[src/rtl/regfile_arbiter.sv]
// Round-robin arbiter sharing one single-port register file between port A (ALU writeback)
// and port B (load unit / debug); one access per IDLE -> ACCESS -> DONE pass.
module regfile_arbiter #(
    parameter int DW = 8,
    parameter int AW = 3
) (
    input  logic          clk,
    input  logic          rst,
    input  logic          a_req,
    input  logic          a_we,
    input  logic [AW-1:0] a_addr,
    input  logic [DW-1:0] a_wdata,
    output logic          a_ack,
    output logic [DW-1:0] a_rdata,
    input  logic          b_req,
    input  logic          b_we,
    input  logic [AW-1:0] b_addr,
    input  logic [DW-1:0] b_wdata,
    output logic          b_ack,
    output logic [DW-1:0] b_rdata,
    output logic          rf_write_en,
    output logic          rf_out_en,
    output logic [AW-1:0] rf_sel,
    output logic [DW-1:0] rf_data_in,
    input  logic [DW-1:0] rf_data_out,
    output logic          busy
);

    typedef enum logic [1:0] {
        IDLE   = 2'd0,
        ACCESS = 2'd1,
        DONE   = 2'd2
    } state_t;

    state_t        state_r;
    logic          last_grant_r;   // 1'b1 = port B was granted last
    logic          op_port_r;      // 1'b1 = current operation belongs to port B
    logic          op_we_r;
    logic          wr_phase_r;
    logic          rd_phase_r;
    logic          a_ack_r;
    logic          b_ack_r;
    logic          busy_r;
    logic [DW-1:0] a_rdata_r;
    logic [DW-1:0] b_rdata_r;
    logic [AW-1:0] rf_sel_r;
    logic [DW-1:0] rf_data_in_r;

    logic          any_req_s;
    logic          grant_a_s;
    logic          win_we_s;
    logic [AW-1:0] win_addr_s;
    logic [DW-1:0] win_wdata_s;

    // Winner selection: a lone requester wins, contention goes to the port not granted last.
    always_comb begin
        any_req_s = a_req | b_req;
        if (a_req && b_req) begin
            grant_a_s = last_grant_r;
        end else begin
            grant_a_s = a_req;
        end
        if (grant_a_s) begin
            win_we_s    = a_we;
            win_addr_s  = a_addr;
            win_wdata_s = a_wdata;
        end else begin
            win_we_s    = b_we;
            win_addr_s  = b_addr;
            win_wdata_s = b_wdata;
        end
    end

    // Access sequencer: grant and latch op in IDLE, drive the file in ACCESS, acknowledge in DONE.
    always_ff @(posedge clk) begin
        if (rst) begin
            state_r      <= IDLE;
            last_grant_r <= 1'b1;
            op_port_r    <= 1'b0;
            op_we_r      <= 1'b0;
            wr_phase_r   <= 1'b0;
            rd_phase_r   <= 1'b0;
            a_ack_r      <= 1'b0;
            b_ack_r      <= 1'b0;
            busy_r       <= 1'b0;
            a_rdata_r    <= {DW{1'b0}};
            b_rdata_r    <= {DW{1'b0}};
            rf_sel_r     <= {AW{1'b0}};
            rf_data_in_r <= {DW{1'b0}};
        end else begin
            case (state_r)
                IDLE: begin
                    a_ack_r <= 1'b0;
                    b_ack_r <= 1'b0;
                    if (any_req_s) begin
                        state_r      <= ACCESS;
                        busy_r       <= 1'b1;
                        last_grant_r <= ~grant_a_s;
                        op_port_r    <= ~grant_a_s;
                        op_we_r      <= win_we_s;
                        wr_phase_r   <= win_we_s;
                        rd_phase_r   <= ~win_we_s;
                        rf_sel_r     <= win_addr_s;
                        rf_data_in_r <= win_wdata_s;
                    end else begin
                        state_r    <= IDLE;
                        busy_r     <= 1'b0;
                        wr_phase_r <= 1'b0;
                        rd_phase_r <= 1'b0;
                    end
                end
                ACCESS: begin
                    state_r    <= DONE;
                    wr_phase_r <= 1'b0;
                    rd_phase_r <= 1'b0;
                    a_ack_r    <= ~op_port_r;
                    b_ack_r    <= op_port_r;
                    // Read data is only valid while rf_out_en is high, i.e. in this cycle.
                    if (!op_we_r && !op_port_r) begin
                        a_rdata_r <= rf_data_out;
                    end else if (!op_we_r && op_port_r) begin
                        b_rdata_r <= rf_data_out;
                    end else begin
                        a_rdata_r <= a_rdata_r;
                        b_rdata_r <= b_rdata_r;
                    end
                end
                DONE: begin
                    state_r <= IDLE;
                    a_ack_r <= 1'b0;
                    b_ack_r <= 1'b0;
                    busy_r  <= 1'b0;
                end
                default: begin
                    state_r    <= IDLE;
                    wr_phase_r <= 1'b0;
                    rd_phase_r <= 1'b0;
                    a_ack_r    <= 1'b0;
                    b_ack_r    <= 1'b0;
                    busy_r     <= 1'b0;
                end
            endcase
        end
    end

    // Enables are gated by rst combinationally so a reset landing on ACCESS never writes.
    assign rf_write_en = wr_phase_r & ~rst;
    assign rf_out_en   = rd_phase_r & ~rst;
    assign rf_sel      = rf_sel_r;
    assign rf_data_in  = rf_data_in_r;
    assign a_ack       = a_ack_r;
    assign b_ack       = b_ack_r;
    assign a_rdata     = a_rdata_r;
    assign b_rdata     = b_rdata_r;
    assign busy        = busy_r;

endmodule

[config.mk]
export PLATFORM = asap7
export DESIGN_NAME = regfile_arbiter
export DESIGN_NICKNAME = d
export VERILOG_FILES = /design/src/rtl/regfile_arbiter.sv
export SDC_FILE = /design/constraint.sdc
export NUM_CORES = 1
export LEC_CHECK = 0
export BUFFER_PORTS_ARGS = -buffer_cell BUFx2_ASAP7_75t_R
export CAP_MARGIN = 0
export CORE_UTILIZATION = 45
export CORNER = BC
export CTS_CLUSTER_DIAMETER = 20
export DETAILED_ROUTE_END_ITERATION = 12
export PLACE_DENSITY_LB_ADDON = 0.2
export SETUP_SLACK_MARGIN = 30.0
export SLEW_MARGIN = 20
export SYNTH_ARGS = -nofsm -noshare
export SYNTH_HDL_FRONTEND = slang
export SYNTH_SLANG_ARGS = --single-unit
[constraint.sdc]
# times in ps, capacitances in fF
create_clock -name clk -period 170 [get_ports clk]
set_clock_uncertainty 10 [all_clocks]
set_input_delay 8.5 -clock clk [delete_from_list [all_inputs] [get_ports clk]]
set_output_delay 8.5 -clock clk [all_outputs]
set_load 5 [all_outputs]
==> reports/metrics.cfg, run 1 <==
[setup_path]
critPathBufInv = 2
arrival_ps = 178
required_ps = 191
timing.rr.start = state_r[1]$_SDFF_PP0_
reg2reg_slack_ps = 13
critPathTopFamily = flip-flops
critPathLaunchType = flip-flop
path_cells = INVx2, OR3x2, BUFx6f, NAND2x1, OA211x2
r2r_cells = 5
worstSetupPathType = reg2reg
crit_path_max_fanout = 10
endpoint_kind = flip-flop
slowest_stage = DFFHQNx1
reg2reg_to = rf_data_in[7]$_SDFFE_PP0P_
critPathMaxStageDelay_ps = 45

[global_route]
grt_pass1_vias = 2026
grt.total_usage_pct = 7.61
use_m4_pct = 4.67
grt_pass1_wl_um = 863
grt_use_m2_pct = 15.3
grt_max_degree = 20
top_usage_layer = M2
grt.overflow.total = 0
grt_util_m3_pct = 14.0

[sta]
fin_ws_ps = 13.1
tns_ps = 0
slew_headroom_pct = 91.4
worst_pin_slew_ps = 27.5
fmax_mhz = 6370
rsz0062_at_grt = yes
finalSetupViolCount = 0
drv_slew = 0
finalHoldViolCount = 0
fin_crit_sh_pct = 92.3
post-route-min-period_ps = 157

[route]
wirelength_um = 505
dr_wl_m3_um = 233
first_pass_iters = 4
route.detailed.drc = 0
drt-wirelength-per-cell_um = 1.39
wl_m4_um = 59
ant_nets = 0
drtIter0Drc = 40
via_per_inst = 5.55
num_vias = 2022
drt-m2-wl_um = 183

[synth]
synth-main-ff-cell = DFFHQNx1
ys_warn_count = 1
netlist_area_um2 = 23.8
yosys-top-cells-count = DFFHQNx1, INVx1, NAND2x1, OA211x2, AND3x1
avgSynthCellArea_um2 = 0.126
synth_fp_nets = 224
yosysSeqAreaShare_pct = 45.4
synth.distinct_cells = 20
async_flop_share_pct = 0
synth_seq_cells = 37
yosysMostFrequentCell = DFFHQNx1
synth_top_area_cell = DFFHQNx1
syn_inst = 188
synth_top_area_share_pct = 45.4
synthTopCellsByArea = DFFHQNx1, OA211x2, NAND2x1

[placed_design]
portBuffers = 67
dp_hpwl_um = 343
dpl.cell_count = 304
routabilityCongestion = 0.493
place_ws_ps = 4.28

[min_path]
min_to = rf_data_in[4]$_SDFFE_PP0P_
hold_class = in2reg
worstHoldPathCells = 4
min_from = a_wdata[4]

[power]
p_leak_nw = 21.3
power.share.clock_pct = 28.4
ir_drop_uv = 6150
power.density_nw_per_um2 = 25500
sw_frac_of_total_pct = 29.2
pwr-share-comb_pct = 27.8
seqPwrFrac_pct = 43.8
p_switching_uw = 259
internal_power_uw = 628

[floorplanning]
start_util_pct = 46.8
die_w_um = 9.27
dieArea_um2 = 85.9
die_y_um = 9.27
fp-row-count = 26
coreArea_um2 = 50.8
pin_count = 68

[status]
outcome = completed

[final_layout]
utilization_pct = 68.5
area_delta_synth_final_pct = 46.4
nets = 347
drive_gt1_share_pct = 54.8
stdcell_count = 364
antenna_cells = 0

[clocking]
htree_num_levels = 2
clk_path_buf_depth = 2
clkTransAtPathRegs_ps = 27
clk_latency_ps = 39
cts_num_sinks = 37
cts_tree = done
numCtsBuffers = 5
cts-root-buf = BUFx2

[job]
drv_cap = 0

logic make-up (layout without fill, tap and decap cells):
group	Yosys count	after routing	share of synthesized area, %
AO/OA/AOI/OAI	45	45	20.8
flip-flops	37	37	45.4
buffers and inverters	50	174	13.1
AND/OR/NAND/NOR	56	56	20.7
per-layer routing:
layer / part of all wire, % / vias up
M7: 0 / -
M6: 0 / 0
M5: 5.5 / 0
M4: 12 / 34
M3: 46 / 113
M2: 36 / 1020
M1: - / 855
metrics by stage:
stage	instance area (µm²)	hold slack, ps	power (mW)
6_report	34.8	1.13	0.887
5_1_grt	34.8	0.170	0.912
4_1_cts	34.3	0.213	0.883
3_5_place_dp	29.8	14.0	0.613
3_3_place_gp	29.8	14.1	0.613
2_1_floorplan	23.9	9.02	0.563
worst register-to-register path, delay by kind of cell (launching register included):
kind	cells	stage delay (ps)
compound gates	1	20
buf+inv	2	32
flops	1	45
simple gates	2	42
cells in the final DEF, fill, tap and decap left out, drive strengths merged, types with 2 or more instances in the layout:
cell	netlist	routed
NAND2	31	31
AO21	14	14
BUF	14	137
AND3	15	15
INV	36	37
AND2	2	2
NOR2	4	4
OR4	2	2
OA211	27	27
DFFHQN	37	37
AOI211	2	2
worst max-delay path by stage:
| stage | startpoint | to | cells past startpoint |
|---|---|---|---|
| after floorplan | state_r[0]$_SDFF_PP0_ | rd_phase_r$_SDFFE_PP0N_ | 6 |
| after global placement | state_r[1]$_SDFF_PP0_ | rf_data_in[6]$_SDFFE_PP0P_ | 5 |
| after detailed placement | state_r[1]$_SDFF_PP0_ | rf_sel[2]$_SDFFE_PP0P_ | 5 |
| after CTS | state_r[1]$_SDFF_PP0_ | rf_data_in[7]$_SDFFE_PP0P_ | 5 |
| after global routing | state_r[1]$_SDFF_PP0_ | rf_sel[0]$_SDFFE_PP0P_ | 5 |
| final | state_r[1]$_SDFF_PP0_ | rf_data_in[7]$_SDFFE_PP0P_ | 5 |
sequential cells by signal, summed over array words and instances (netlist names), 2 cells and up:
name and count:
rf_data_in 8, rf_sel 3, b_rdata 8, a_rdata 8, state_r 2
area by class of cell:
type / instances / area, µm²
inverters: 36 / 1.59
fillers: 270 / 16.0
multi-input cells: 101 / 9.89
repair buffers: 130 / 10.0
flip-flops and latches: 37 / 10.8
well taps: 52 / 1.52
clock inverters: 1 / 0.0729
clock buffers: 7 / 0.919
timing repair:
item	4_1_cts	5_1_grt
gates resized for setup	2	1
endpoints found under the setup margin	33	34
hold buffers	43	5
hold endpoints to repair	34	5
pin swaps	2	1
cloned	1	0
setup buffers	2	1
power by group through the flow:
stage	registers, mW	logic, mW	clock network [mW]
2_1_floorplan	0.400	0.163	0
3_3_place_gp	0.402	0.211	0
3_5_place_dp	0.402	0.212	0
4_1_cts	0.389	0.241	0.253
5_1_grt	0.390	0.258	0.264
6_report	0.388	0.247	0.252
Power figures use the tool's default switching activity.
==> run 2, diff against run 1 <==
- CORE_ASPECT_RATIO: not set -> 0.6
==> reports/metrics.cfg, run 2 (synthesized netlist as in run 1, its figures left out) <==
[setup_path]
critPathBufInv = 2  ; unchanged
worstSetupPathType = reg2reg  ; unchanged
critPathLaunchType = flip-flop  ; unchanged
arrival_ps = 177  ; was 178 ps
crit_path_max_fanout = 11  ; was 10
critPathTopFamily = flip-flops  ; unchanged
path_cells = INVx2, OR3x2, BUFx6f, NAND2x1, OA211x2  ; unchanged
required_ps = 191  ; about the same
slowest_stage = DFFHQNx1  ; unchanged
endpoint_kind = flip-flop  ; unchanged
critPathMaxStageDelay_ps = 44  ; was 45 ps

[route]
ant_nets = 0  ; unchanged
wirelength_um = 497  ; was 505 µm
first_pass_iters = 3  ; was 4
route.detailed.drc = 0  ; unchanged
drt-wirelength-per-cell_um = 1.44  ; was 1.39 µm
num_vias = 2028  ; was 2,022
via_per_inst = 5.88  ; was 5.55
drtIter0Drc = 13  ; was 40

[placed_design]
portBuffers = 67  ; unchanged
place_ws_ps = 9.88  ; was 4.28 ps
dp_hpwl_um = 345  ; was 343 µm
dpl.cell_count = 290  ; was 304
place_area_um2 = 29.3  ; was 29.8 µm²
routabilityCongestion = 0.502  ; was 0.493

[global_route]
grt_max_degree = 17  ; was 20
grt.overflow.total = 0  ; unchanged
grt.total_usage_pct = 7.18  ; was 7.61%
grt_pass1_vias = 1966  ; was 2,026
grt_pass1_wl_um = 807  ; was 863 µm

[sta]
fin_ws_ps = 13.6  ; was 13.1 ps
rsz0062_at_grt = yes  ; unchanged
finalSetupViolCount = 0  ; unchanged
post-route-min-period_ps = 156  ; was 157 ps
drv_slew = 0  ; unchanged
fin_crit_sh_pct = 92.0  ; was 92.3%
finalHoldViolCount = 0  ; unchanged
slew_headroom_pct = 87.0  ; was 91.4%
worst_pin_slew_ps = 41.6  ; was 27.5 ps
fin_worst_hold_slack_ps = 0.568  ; was 1.13 ps
tns_ps = 0  ; unchanged
fmax_mhz = 6390  ; was 6370 MHz

[final_layout]
drive_gt1_share_pct = 54.4  ; was 54.8%
area_delta_synth_final_pct = 42.5  ; was 46.4%
utilization_pct = 67.1  ; was 68.5%
antenna_cells = 0  ; unchanged
nets = 340  ; was 347
fin_area_um2 = 33.9  ; was 34.8 µm²
final_common_cell = BUFx2  ; unchanged
stdcell_count = 345  ; was 364
final_cell_mix = BUFx2, DFFHQNx1, INVx1  ; unchanged

[power]
seqPwrFrac_pct = 44.9  ; was 43.8%
ir_drop_uv = 9220  ; was 6150 µV
p_switching_uw = 250  ; was 259 µW
power.density_nw_per_um2 = 25500  ; about the same
internal_power_uw = 614  ; was 628 µW
pwr-share-comb_pct = 27.9  ; was 27.8%
power_uw = 864  ; was 887 µW
p_leak_nw = 21.1  ; was 21.3 nW
power.share.clock_pct = 27.2  ; was 28.4%
sw_frac_of_total_pct = 28.9  ; was 29.2%

[clocking]
clk_path_buf_depth = 2  ; unchanged
clk_latency_ps = 38  ; was 39 ps
cts-root-buf = BUFx2  ; unchanged
cts_tree = done  ; unchanged
cts_num_sinks = 37  ; unchanged
htree_num_levels = 2  ; unchanged
clkTransAtPathRegs_ps = 25  ; was 27 ps
numCtsBuffers = 5  ; unchanged

[floorplanning]
dieArea_um2 = 86.8  ; was 85.9 µm²
die_w_um = 11.4  ; was 9.27 µm
start_util_pct = 47.1  ; was 46.8%
pin_count = 68  ; unchanged
die_y_um = 7.63  ; was 9.27 µm
fp-row-count = 20  ; was 26
coreArea_um2 = 50.4  ; was 50.8 µm²

[job]
drv_cap = 0  ; unchanged

[min_path]
hold_class = in2reg  ; unchanged

[status]
outcome = completed  ; unchanged

==> run 2: cell count changes in the layout (fill, tap and decap cells not counted), sizes merged <==
cell,before,now
INV,37,36
BUF,137,131
==> run 2: tightest hold or removal path: stages <==
cell and delay, ps:
BUFx2 10, AND3x1 10, AO21x1 12, OA211x2 21
==> run 2: final timing paths <==
path              depth (start not counted)                    endpoint  slack [ps]                   from
setup / recovery                          5  rf_data_in[6]$_SDFFE_PP0P_          14  state_r[1]$_SDFF_PP0_
setup reg to reg                          5  rf_data_in[6]$_SDFFE_PP0P_          14  state_r[1]$_SDFF_PP0_
hold reg to reg                           1       state_r[1]$_SDFF_PP0_          36  state_r[1]$_SDFF_PP0_
hold / removal                            4  rf_data_in[3]$_SDFFE_PP0P_         0.6             a_wdata[3]
==> run 2: cell type report <==
type	instances	area [µm²]
clock buffers	8	0.904
repair buffers	123	9.40
well taps	40	1.17
flip-flops and latches	37	10.8
multi-input cells	101	10.0
fillers	277	16.6
inverters	36	1.59
==> run 2: timing repair <==
action | in CTS | in global routing
setup buffers | 4 | 1
cloned | 1 | 1
hold endpoints to repair | 34 | 5
pin swaps | 6 | 0
endpoints found under the setup margin | 34 | 34
hold buffers | 35 | 5
gates resized for setup | 2 | 2
==> run 2: power by group through the flow <==
stage	clock network [mW]	registers [mW]	logic, mW
after detailed placement	0	0.401	0.211
after floorplan	0	0.400	0.163
after global routing	0.247	0.390	0.251
after global placement	0	0.401	0.210
after CTS	0.237	0.388	0.237
final	0.235	0.388	0.241
==> run 2: layer usage <==
layer	up-vias	GRT usage (%)	wire [µm]
M7	-	0	0
M6	0	0	0
M5	0	3.36	32
M4	52	3.51	51
M3	150	12.6	214
M2	985	16.1	198
M1	841	-	-
==> run 3, diff against run 2 <==
- GPL_ROUTABILITY_DRIVEN: not set -> 1
- MAX_ROUTING_LAYER: not set -> M5
- PLACE_DENSITY: not set -> 0.89
- PLACE_DENSITY_LB_ADDON: 0.2 -> not set
==> reports/metrics.cfg, run 3 (synthesized netlist as in run 1, its figures left out) <==
[sta]
post-route-min-period_ps = 157  ; was 156 ps
fin_ws_ps = 12.9  ; was 13.6 ps
finalHoldViolCount = 0  ; unchanged
fin_worst_hold_slack_ps = 0.156  ; was 0.568 ps
finalSetupViolCount = 0  ; unchanged
rsz0062_at_grt = yes  ; unchanged
tns_ps = 0  ; unchanged
drv_slew = 0  ; unchanged
fmax_mhz = 6360  ; was 6390 MHz
slew_headroom_pct = 84.5  ; was 87.0%
fin_crit_sh_pct = 92.4  ; was 92.0%
worst_pin_slew_ps = 49.5  ; was 41.6 ps

[final_layout]
final_cell_mix = BUFx2, DFFHQNx1, INVx1  ; unchanged
nets = 340  ; unchanged
stdcell_count = 344  ; was 345
final_common_cell = BUFx2  ; unchanged
drive_gt1_share_pct = 54.6  ; was 54.4%
area_delta_synth_final_pct = 42.1  ; was 42.5%
utilization_pct = 67.0  ; was 67.1%
fin_area_um2 = 33.8  ; was 33.9 µm²
antenna_cells = 0  ; unchanged

[route]
wl_m4_um = 59  ; was 51 µm
ant_nets = 0  ; unchanged
drt-wirelength-per-cell_um = 1.54  ; was 1.44 µm
route.detailed.drc = 0  ; unchanged
routed.top_layer = M5  ; unchanged
dr_wl_m3_um = 225  ; was 214 µm
wirelength_um = 530  ; was 497 µm
drtIter0Drc = 31  ; was 13
drt-m2-wl_um = 211  ; was 198 µm
via_per_inst = 5.82  ; was 5.88
first_pass_iters = 4  ; was 3
num_vias = 2003  ; was 2,028

[setup_path]
critPathLaunchType = flip-flop  ; unchanged
slowest_stage = DFFHQNx1  ; unchanged
critPathMaxStageDelay_ps = 45  ; was 44 ps
path_cells = INVx2, OR3x2, BUFx6f, NAND2x1, OA211x2  ; unchanged
reg2reg_slack_ps = 13  ; was 14 ps
endpoint_kind = flip-flop  ; unchanged
crit_path_max_fanout = 6  ; was 11
critPathTopFamily = flip-flops  ; unchanged
critPathBufInv = 2  ; unchanged
required_ps = 190  ; was 191 ps
arrival_ps = 177  ; about the same
worstSetupPathType = reg2reg  ; unchanged

[global_route]
grt_pass1_vias = 1958  ; was 1,966
grt.total_usage_pct = 9.99  ; was 7.18%
grt.overflow.total = 0  ; unchanged
grt_max_degree = 22  ; was 17
grt_pass1_wl_um = 845  ; was 807 µm

[placed_design]
portBuffers = 67  ; unchanged
routabilityCongestion = 0.582  ; was 0.502
place_area_um2 = 29.5  ; was 29.3 µm²
dp_hpwl_um = 361  ; was 345 µm
place_ws_ps = 10.2  ; was 9.88 ps
dpl.cell_count = 291  ; was 290

[power]
ir_drop_uv = 6810  ; was 9220 µV
p_leak_nw = 21.1  ; about the same
power_uw = 806  ; was 864 µW
power.density_nw_per_um2 = 23800  ; was 25,500 nW/µm²

[floorplanning]
coreArea_um2 = 50.4  ; unchanged
die_w_um = 11.4  ; unchanged
die_y_um = 7.63  ; unchanged
pin_count = 68  ; unchanged
dieArea_um2 = 86.8  ; unchanged
fp-row-count = 20  ; unchanged
start_util_pct = 47.1  ; unchanged

[min_path]
hold_class = in2reg  ; unchanged

[clocking]
clk_path_buf_depth = 2  ; unchanged
numCtsBuffers = 5  ; unchanged
clk_latency_ps = 38  ; about the same
clkTransAtPathRegs_ps = 24  ; was 25 ps
cts_tree = done  ; unchanged
cts-root-buf = BUFx2  ; unchanged
cts_num_sinks = 37  ; unchanged
htree_num_levels = 2  ; unchanged

[job]
drv_cap = 0  ; unchanged

[status]
outcome = completed  ; unchanged

==> run 3: power breakdown <==
group          total, mW  switching [mW]  internal [mW]
Sequential         0.388          0.0204          0.368
Clock              0.166           0.105         0.0614
Combinational      0.251           0.125          0.126
==> run 3: routing by layer <==
layer | GRT usage (%) | vias up
M7 | - | -
M6 | - | 0
M5 | 3.21 | 0
M4 | 4.22 | 41
M3 | 13.5 | 119
M2 | 17.1 | 1003
M1 | - | 840
==> run 3: path summary, 6_finish.rpt <==
path / cells after the start / from / end
worst min-delay path: 4 / a_wdata[5] / rf_data_in[5]$_SDFFE_PP0P_
worst max-delay path: 5 / state_r[1]$_SDFF_PP0_ / rf_data_in[0]$_SDFFE_PP0P_
worst min register to register: 1 / op_we_r$_SDFFE_PP0P_ / op_we_r$_SDFFE_PP0P_
worst max register to register: 5 / state_r[1]$_SDFF_PP0_ / rf_data_in[0]$_SDFFE_PP0P_
==> run 3: cell type report <==
class / count / area (µm²)
clock buffer: 7 / 0.554
fill: 271 / 16.7
inverter: 36 / 1.59
multi-input combinational: 101 / 10.1
sequential: 37 / 10.8
tap: 40 / 1.17
timing repair buffer: 123 / 9.62
==> run 3: what timing repair did <==
action	in CTS	in global routing
setup endpoints to repair	34	34
hold endpoints to repair	33	2
hold buffers	34	2
gates resized for setup	6	2
setup buffers	4	2
cloned	4	0
pin swaps	7	2
==> run 3: worst reg2reg max path, delay by kind of cell, from the launching register on <==
family	cells	stage delay [ps]
compound gates	1	21
buf+inv	2	31
flops	1	45
simple gates	2	44
